**config.mk**
```make
export PLATFORM = asap7
export DESIGN_NAME = stereo_sync_ctrl
export DESIGN_NICKNAME = d
export VERILOG_FILES = /design/src/rtl/stereo_sync_ctrl.sv
export SDC_FILE = /design/constraint.sdc
export NUM_CORES = 1
export LEC_CHECK = 0
export BUFFER_PORTS_ARGS = -buffer_cell BUFx2_ASAP7_75t_R
export CAP_MARGIN = 20
export CELL_PAD_IN_SITES_DETAIL_PLACEMENT = 1
export CELL_PAD_IN_SITES_GLOBAL_PLACEMENT = 2
export CORE_UTILIZATION = 30
export CORNER = TC
export CTS_CLUSTER_SIZE = 10
export DETAILED_ROUTE_END_ITERATION = 8
export PLACE_DENSITY = 0.69
export SLEW_MARGIN = 30
export SYNTH_ARGS = -nofsm -noshare
export SYNTH_HDL_FRONTEND = slang
export SYNTH_SLANG_ARGS = --single-unit
```
**constraint.sdc**
```tcl
# times in ps, capacitances in fF
create_clock -name clock -period 391 [get_ports clock]
set_input_delay 19.55 -clock clock [delete_from_list [all_inputs] [get_ports clock]]
set_output_delay 19.55 -clock clock [all_outputs]
set_load 1 [all_outputs]
```
**src/rtl/stereo_sync_ctrl.sv**
```systemverilog
// Stereo camera sync controller: resets both cameras, waits for a common frame
// start, streams coordinated pixel pairs and forces a resync on any mismatch.
module stereo_sync_ctrl #(
  parameter int RST_CYCLES = 4,
  parameter int TIMEOUT    = 1000000,
  parameter int DATA_W     = 10
) (
  input  logic              clock,
  input  logic              reset,
  output logic              cam_lreset,
  output logic              cam_rreset,
  input  logic [DATA_W-1:0] loGray,
  input  logic [DATA_W-1:0] roGray,
  input  logic              llineClock,
  input  logic              rlineClock,
  input  logic              lframeClock,
  input  logic              rframeClock,
  output logic [DATA_W-1:0] l_pix,
  output logic [DATA_W-1:0] r_pix,
  output logic              pix_valid,
  output logic [9:0]        col,
  output logic [9:0]        row,
  output logic              frame_start,
  output logic              locked,
  output logic              timeout_err,
  output logic [7:0]        resync_count
);

  typedef enum logic [1:0] {
    S_RESET_CAMS,
    S_WAIT_FRAME,
    S_STREAM,
    S_RESYNC
  } state_t;

  localparam logic [7:0]  RST_LAST = 8'(RST_CYCLES - 1);
  localparam logic [19:0] TO_LAST  = 20'(TIMEOUT - 1);

  state_t      state;
  state_t      state_nxt;
  logic [7:0]  rst_cnt;
  logic [19:0] to_cnt;
  logic        lframe_p1;
  logic        rframe_p1;
  logic        lline_p1;
  logic        line_first;
  logic        l_rise;
  logic        r_rise;
  logic        l_fall;
  logic        mismatch;
  logic        pair_ok;

  function automatic logic [9:0] sat_inc10(input logic [9:0] v);
    return (v == 10'h3FF) ? v : v + 10'd1;
  endfunction

  function automatic logic [7:0] sat_inc8(input logic [7:0] v);
    return (v == 8'hFF) ? v : v + 8'd1;
  endfunction

  assign l_rise   = lframeClock & ~lframe_p1;
  assign r_rise   = rframeClock & ~rframe_p1;
  assign l_fall   = ~llineClock & lline_p1;
  assign mismatch = (llineClock != rlineClock) | (lframeClock != rframeClock);
  assign pair_ok  = (state == S_STREAM) & llineClock & rlineClock &
                    lframeClock & rframeClock;

  always_ff @(posedge clock or negedge reset) begin
    if (!reset) state <= S_RESET_CAMS;
    else        state <= state_nxt;
  end

  always_comb begin
    state_nxt = state;
    case (state)
      S_RESET_CAMS: if (rst_cnt == RST_LAST) state_nxt = S_WAIT_FRAME;
      S_WAIT_FRAME: begin
        if (l_rise && r_rise)       state_nxt = S_STREAM;
        else if (l_rise || r_rise)  state_nxt = S_RESYNC;
        else if (to_cnt == TO_LAST) state_nxt = S_RESET_CAMS;
      end
      S_STREAM:     if (mismatch) state_nxt = S_RESYNC;
      S_RESYNC:     state_nxt = S_RESET_CAMS;
      default:      state_nxt = S_RESET_CAMS;
    endcase
  end

  always_comb begin
    cam_lreset = (state == S_RESET_CAMS);
    cam_rreset = (state == S_RESET_CAMS);
    locked     = (state == S_STREAM);
  end

  // p1: one-cycle history of frame/line levels plus sequencing counters
  always_ff @(posedge clock or negedge reset) begin
    if (!reset) begin
      lframe_p1    <= 1'b0;
      rframe_p1    <= 1'b0;
      lline_p1     <= 1'b0;
      rst_cnt      <= 8'd0;
      to_cnt       <= 20'd0;
      timeout_err  <= 1'b0;
      resync_count <= 8'd0;
    end else begin
      lframe_p1 <= lframeClock;
      rframe_p1 <= rframeClock;
      lline_p1  <= llineClock;
      rst_cnt   <= (state == S_RESET_CAMS && rst_cnt != RST_LAST) ? rst_cnt + 8'd1 : 8'd0;
      to_cnt    <= (state == S_WAIT_FRAME) ? to_cnt + 20'd1 : 20'd0;
      // Sticky: only a full reset clears a timeout indication
      if (state == S_WAIT_FRAME && state_nxt == S_RESET_CAMS) timeout_err <= 1'b1;
      if (state == S_RESYNC) resync_count <= sat_inc8(resync_count);
    end
  end

  // p1: registered pixel pair and its coordinates
  always_ff @(posedge clock or negedge reset) begin
    if (!reset) begin
      pix_valid   <= 1'b0;
      frame_start <= 1'b0;
      l_pix       <= '0;
      r_pix       <= '0;
      col         <= 10'd0;
      row         <= 10'd0;
      line_first  <= 1'b0;
    end else begin
      pix_valid   <= pair_ok;
      frame_start <= pair_ok & line_first & (row == 10'd0);
      if (pair_ok) begin
        l_pix      <= loGray;
        r_pix      <= roGray;
        col        <= line_first ? 10'd0 : sat_inc10(col);
        line_first <= 1'b0;
      end
      if (state == S_WAIT_FRAME && state_nxt == S_STREAM) begin
        row        <= 10'd0;
        line_first <= 1'b1;
      end else if (state == S_STREAM && l_fall) begin
        row        <= sat_inc10(row);
        line_first <= 1'b1;
      end
    end
  end

endmodule

```
==> metrics.md, run 1 <==
| Metric | Value |
|---|---|
| Status | `finished clean` |
| RSZ-0062 raised after global routing | `no` |
| Power Total | `0.830 mW` |
| Number of hold buffers added after cts | `37` |
| Crit Path Category | `flop to flop` |
| Switching power | `0.309 mW` |
| Die width | `16.1 um` |
| Worst-Margin Slew | `161 ps` |
| Final nets | `634` |
| Mapped Area | `between 50 and 60 um2` |
| Setup Buffers After CTS | `0` |
| Vias per cell | `between 6 and 7` |
| Via count | `4335` |
| Max_slew headroom | `between 40 and 50%` |
| Layout area overhead | `29.4%` |
| Cts repair resizes | `0` |
| CTS Root Cell | `BUFx4` |
| Gate power share | `35.9%` |
| CTS max path bufs | `2` |
| GRT Total Usage | `6.13%` |
| Synthesized flop and latch total | `85` |
| Fmax | `3060 MHz` |
| Critical path data required time | `440 ps` |
| Cell Pwr Density | `~11000 nW/um2` |
| FILL cells | `1222` |
| CP Launch Type | `flop` |
| Delay-heaviest family, CP | `simple AND/OR/NAND/NOR gates` |
| Initial core utilization | `30.8%` |
| CTS H-tree depth | `3` |
| Synth cell types | `28` |
| First-pass GRT wire length | `~2100 um` |
| Tmin final | `327 ps` |
| Initial DRC count | `83` |
| Number of inserted diodes | `0` |
| Final Non-Filler Cells | `715` |
| Placed cell area | `71.3 um2` |
| Max-Cap Viols | `0` |
| Tcrit/Tclk final | `83.7%` |
| Syn_area_per_cell | `0.151 um2` |
| Vias in the first global route | `4120` |
| Total wire length | `~1300 um` |
| DR WL/cell | `about 1.8 um` |
| Uppermost layer routed | `M5` |
| Mapped Cells | `between 300 and 400` |
| Clock share of power | `19.9%` |
| Setup tns final | `0 ps` |
| GPL Wtd Cong | `0.535` |
| Wire length on M2 | `579 um` |
| Post-route ant nets | `0` |
| Largest net degree at the start of global routing | `50` |
| CP arrival | `376 ps` |
| Placed Cells | `approximately 650` |
| CP endpoint kind | `flop` |
| Utilization after layout | `39.8%` |
| DR pass1 iterations | `4` |
| Worst hold-check path type | `input pin to flop` |
| Internal | `0.521 mW` |
| CP max-delay cell | `DFFASRHQNx1` |
| WL M4 | `85 um` |
| CP max stage delay | `77 ps` |
| DR DRC count | `0` |
| Clock sinks | `85` |
| Core Region | `slightly below 200 um2` |
| Crit path buffers/inverters | `0` |
| Final Hold Viols | `0` |
| Global route overflow | `0` |
| Worst Skew | `approximately 5.2 ps` |
| Post-synthesis sequential area ratio | `between 50% and 60%` |
| Share of layout cells above drive strength 1 | `35.6%` |
| Post-DP HPWL | `903 um` |
| Crit path max fanout | `7` |
| Io pins | `80` |
| Slew Viols, Final | `0` |
| Cts bufs inserted | `9` |
| M3 WL | `between 500 and 600 um` |
| Site Rows | `51` |
| Max VDD drop | `2100 uV` |
| Clk Latency, worst-skew pair | `~67 ps` |
| Yosys Warn Count | `1` |
| CTS tree | `built` |
| Chip height | `16.1 um` |
| Lkg Pwr | `52.5 nW` |
| Net Sw Frac | `between 30 and 40%` |
| Die area | `258 um2` |
| Port buffer count | `79` |
| Critical path, cell by cell | `OR5x1, OR4x1, OR3x1, XOR2x2, AND2x2` |
| Final Cell Area | `76.7 um2` |
| Part of the power in registers | `between 40% and 50%` |
| Setup-failing EPs final | `0` |
| Worst-path clk slew | `29 ps` |
-- worst register-to-register path, delay by kind of cell (launching register included) --
| kind | cells | stage delay [ps] |
|---|---|---|
| xor gates and xnor gates | 1 | 38 |
| and+or+nand+nor | 4 | 195 |
| DFF | 1 | 77 |
-- through the flow --
step	worst slack, ps	hold slack [ps]
5_1_grt	52.9	-0.0441
6_report	63.8	5.37
4_1_cts	63.9	0.117
2_1_floorplan	84.3	-1.61
3_3_place_gp	73.7	30.7
3_5_place_dp	71.6	30.9
-- per-layer routing --
layer | track usage (%) | up-vias
M4 | 1.78 | 36
M1 | - | 1648
M2 | 15.6 | 2475
M7 | 0 | -
M3 | 11.0 | 176
M5 | 1.86 | 0
M6 | 0 | 0
-- kinds of logic after synthesis --
group	Yosys count	share of synthesized area, %
and+or+nand+nor	168	26.2
DFF	85	54.3
buffers and inverters	72	5.83
AOI/OAI and AO/OA	51	8.93
xor gates and xnor gates	17	4.60
other	1	0.0738
-- cell type report --
cell class	instances	area, um2	share of cell area [%]
sequential	85	32.2	42.0
multi-input combinational	236	23.6	30.7
timing repair buffer	129	9.51	12.4
tie	85	3.72	4.85
tap	102	2.97	3.88
inverter	62	2.73	3.55
clock buffer	10	1.12	1.46
clock inverter	6	0.860	1.12
-- layout by cell type (no fill, tap or decap), types with 2 or more instances in the layout --
| cell type | n |
|---|---|
| DFFASRHQNx1 | 85 |
| INVx6 | 3 |
| AOI21x1 | 2 |
| AND5x1 | 2 |
| NOR2x1 | 9 |
| AO22x1 | 2 |
| OAI21x1 | 10 |
| OR4x1 | 19 |
| XOR2x2 | 8 |
| OA21x2 | 5 |
| AND2x2 | 35 |
| NAND2x1 | 24 |
| BUFx4 | 9 |
| OR2x2 | 9 |
| TIEHIx1 | 85 |
| INVx1 | 61 |
| NOR3x1 | 2 |
| XNOR2x2 | 9 |
| OA211x2 | 5 |
| OR3x1 | 21 |
| AO21x1 | 24 |
| AO221x1 | 2 |
| AND3x1 | 32 |
| BUFx2 | 126 |
| BUFx3 | 2 |
| OR5x1 | 4 |
| AND4x1 | 9 |
-- path summary, 6_finish.rpt --
check	end	slack, ps	depth (start not counted)	from
worst max-delay path	to_cnt[16]	64	5	to_cnt[1]
max in group asynchronous	to_cnt[15]	282	4	reset
worst max register to register	to_cnt[16]	64	5	to_cnt[1]
min in group asynchronous	l_pix[4]	9	3	reset
worst min register to register	timeout_err	58	1	timeout_err
worst min-delay path	r_pix[6]	5	4	roGray[6]
-- sequential cells by signal, summed over array words and instances (netlist names) --
register,count
col,10
frame_start,1
l_pix,10
lframe_p1,1
line_first,1
lline_p1,1
pix_valid,1
r_pix,10
resync_count,8
rframe_p1,1
row,10
rst_cnt,8
state,2
timeout_err,1
to_cnt,20
-- synth_stat cells --
cell / number / area [um2]
XNOR2x2: 9 / 1.44
NOR2x1: 9 / 0.787
BUFx2: 10 / 0.729
AO21x1: 24 / 2.10
NOR3x1: 2 / 0.321
AND2x2: 35 / 3.06
AO22x1: 2 / 0.262
OAI21x1: 10 / 1.17
AND2x4: 1 / 0.146
INVx2: 1 / 0.0583
AND5x1: 2 / 0.233
OA21x2: 5 / 0.510
OR5x1: 4 / 0.467
AND3x1: 32 / 2.80
OA211x2: 5 / 0.583
OR2x2: 9 / 0.787
TIEHIx1: 1 / 0.0437
AOI21x1: 2 / 0.233
NAND3x1: 1 / 0.160
OR4x1: 19 / 1.94
NAND2x1: 24 / 2.10
DFFASRHQNx1: 85 / 32.2
OR3x1: 21 / 1.84
AOI22x1: 1 / 0.146
AO221x1: 2 / 0.292
AND4x1: 9 / 0.919
INVx1: 61 / 2.67
XOR2x2: 8 / 1.28
-- power groups by stage --
stage | Clock [mW] | Sequential (mW) | Combinational, mW
floorplan | 0 | 0.357 | 0.206
global placement | 0 | 0.375 | 0.292
detailed placement | 0 | 0.376 | 0.293
CTS | 0.170 | 0.369 | 0.301
global route | 0.177 | 0.374 | 0.319
finish | 0.165 | 0.367 | 0.298
Power figures use the tool's default switching activity.
==> run 2: changes to the inputs <==
==> constraint.sdc (replaced) <==
# times in ps, capacitances in fF
create_clock -name clock -period 330 [get_ports clock]
set_input_delay 16.5 -clock clock [delete_from_list [all_inputs] [get_ports clock]]
set_output_delay 16.5 -clock clock [all_outputs]
set_load 1 [all_outputs]
==> run 2 against run 1 <==
Cell count increased by 2.8%. Clock-buffer cell count is the same. Clock power up 13%. Highest routed layer unchanged.
==> metrics.md, run 2 (synthesis gave the netlist of run 1 again) <==
| Metric | Value |
|---|---|
| Most frequent cells in the layout | `132 x BUFx2, 85 x DFFASRHQNx1, 85 x TIEHIx1` |
| CP endpoint kind | `flop` |
| Die width | `16.1 um` |
| First-pass GRT wire length | `2100 um` |
| Vias per cell | `6.06` |
| Crit path buffers/inverters | `0` |
| Worst Skew | `5.26 ps` |
| Fmax | `3250 MHz` |
| Final Non-Filler Cells | `735` |
| Setup Buffers After CTS | `0` |
| Max FFs per register | `20` |
| Critical path data required time | `379 ps` |
| Register area | `between 30 and 40 um2` |
| Critical path, cell by cell | `OR5x1, OR4x1, OR4x1, XOR2x2, AND2x4` |
| CP Launch Type | `flop` |
| Cts bufs inserted | `9` |
| Crit path max fanout | `7` |
| Min Hold Slack | `7.69 ps` |
| Tcrit/Tclk final | `93.2%` |
| Final Hold Viols | `0` |
| CTS max path bufs | `2` |
| Clock sinks | `85` |
| Core Region | `193 um2` |
| CTS Root Cell | `BUFx4` |
| Number of inserted diodes | `0` |
| Net Sw Frac | `36.7%` |
| Clock share of power | `between 10% and 20%` |
| GRT Total Usage | `6.21%` |
| Slew Viols, Final | `0` |
| Final nets | `654` |
| Vias in the first global route | `4323` |
| Status | `finished clean` |
| RSZ-0062 raised after global routing | `no` |
| FILL cells | `1229` |
| Post-DP HPWL | `between 900 and 1000 um` |
| Global route overflow | `0` |
| Layout area overhead | `31.7%` |
| Most common cell on crit path | `OR4x1` |
| Setup ws final | `approximately 22 ps` |
| Total wire length | `1300 um` |
| Io pins | `80` |
| Max_slew headroom | `54.9%` |
| Part of the power in registers | `between 40 and 50%` |
| Site Rows | `51` |
| Largest net degree at the start of global routing | `41` |
| DR WL/cell | `between 1.5 and 2 um` |
| Crit Path Category | `flop to flop` |
| Worst-path clk slew | `27 ps` |
| Delay-heaviest family, CP | `simple AND/OR/NAND/NOR gates` |
| Worst hold-check path type | `input pin to flop` |
| Setup tns final | `0 ps` |
| Clk Latency, worst-skew pair | `between 60 and 70 ps` |
| Worst-Margin Slew | `144 ps` |
| Setup WS pre-CTS | `~30 ps` |
| Max VDD drop | `3130 uV` |
| Gate power share | `38.9%` |
| Die area | `258 um2` |
| Multi-input logic area | `23.6 um2` |
| Lkg Pwr | `55.0 nW` |
| Placed Cells | `about 670` |
| GPL Wtd Cong | `0.550` |
| CP max stage delay | `~73 ps` |
| Internal | `0.632 mW` |
| CP max-delay cell | `DFFASRHQNx1` |
| Final Cell Area | `78.1 um2` |
| Via count | `4452` |
| Chip height | `16.1 um` |
| Switching power | `around 0.37 mW` |
| Commonest non-fill, non-tap cell in the layout | `BUFx2` |
| Post-route ant nets | `0` |
| Power Total | `0.998 mW` |
| DR DRC count | `0` |
| Cell Pwr Density | `12800 nW/um2` |
| Reg with most FFs | `to_cnt` |
| Initial DRC count | `116` |
| Tmin final | `between 300 and 400 ps` |
| Max-Cap Viols | `0` |
| Setup-failing EPs final | `0` |
| CTS tree | `built` |
| CP arrival | `357 ps` |
| Utilization after layout | `just over 40%` |
| CTS H-tree depth | `3` |
| Share of layout cells above drive strength 1 | `37.6%` |
| DR pass1 iterations | `3` |
| Placed cell area | `72.6 um2` |
| Port buffer count | `79` |
| Initial core utilization | `30.8%` |
run 2: area by class of cell:
type,count,area share [%]
sequential,85,41.2
inverter,62,3.49
multi-input combinational,236,30.2
tap,102,3.81
timing repair buffer,149,14.4
clock buffer,10,1.44
tie,85,4.76
clock inverter,6,0.709
run 2: what timing repair did:
item / CTS / global route
endpoints found under the hold margin: 52 / 5
hold buffers: 48 / 5
resized for setup: 0 / 0
run 2: power groups by stage:
stage	clock network (mW)	logic [mW]	registers [mW]
after floorplan	0	0.244	0.424
after CTS	0.192	0.393	0.425
final	0.186	0.388	0.424
after global routing	0.200	0.412	0.431
after detailed placement	0	0.381	0.432
after global placement	0	0.379	0.432
run 2: final timing paths:
path / from / endpoint / slack [ps] / cells after the start
max in group asynchronous: reset / to_cnt[18] / 252 / 5
worst min-delay path: rframeClock / rframe_p1 / 8 / 4
worst max register to register: to_cnt[2] / to_cnt[19] / 22 / 5
worst min register to register: timeout_err / timeout_err / 59 / 1
worst max-delay path: to_cnt[2] / to_cnt[19] / 22 / 5
min in group asynchronous: reset / col[7] / 11 / 5
run 2: routing by layer:
layer | routed length (um) | track usage, % | vias to the layer above | share of wire (%)
M1 | - | - | 1688 | -
M2 | 576 | 15.0 | 2540 | 44
M3 | 601 | 11.8 | 184 | 46
M4 | 84 | 1.90 | 40 | 6.5
M5 | 38 | 1.81 | 0 | 2.9
M6 | 0 | 0 | 0 | 0
M7 | 0 | 0 | - | 0
run 2: worst register-to-register path: stages (launching register included):
cell         delay [ps]
DFFASRHQNx1          73
OR5x1                55
OR4x1                57
OR4x1                50
XOR2x2               38
AND2x4               18
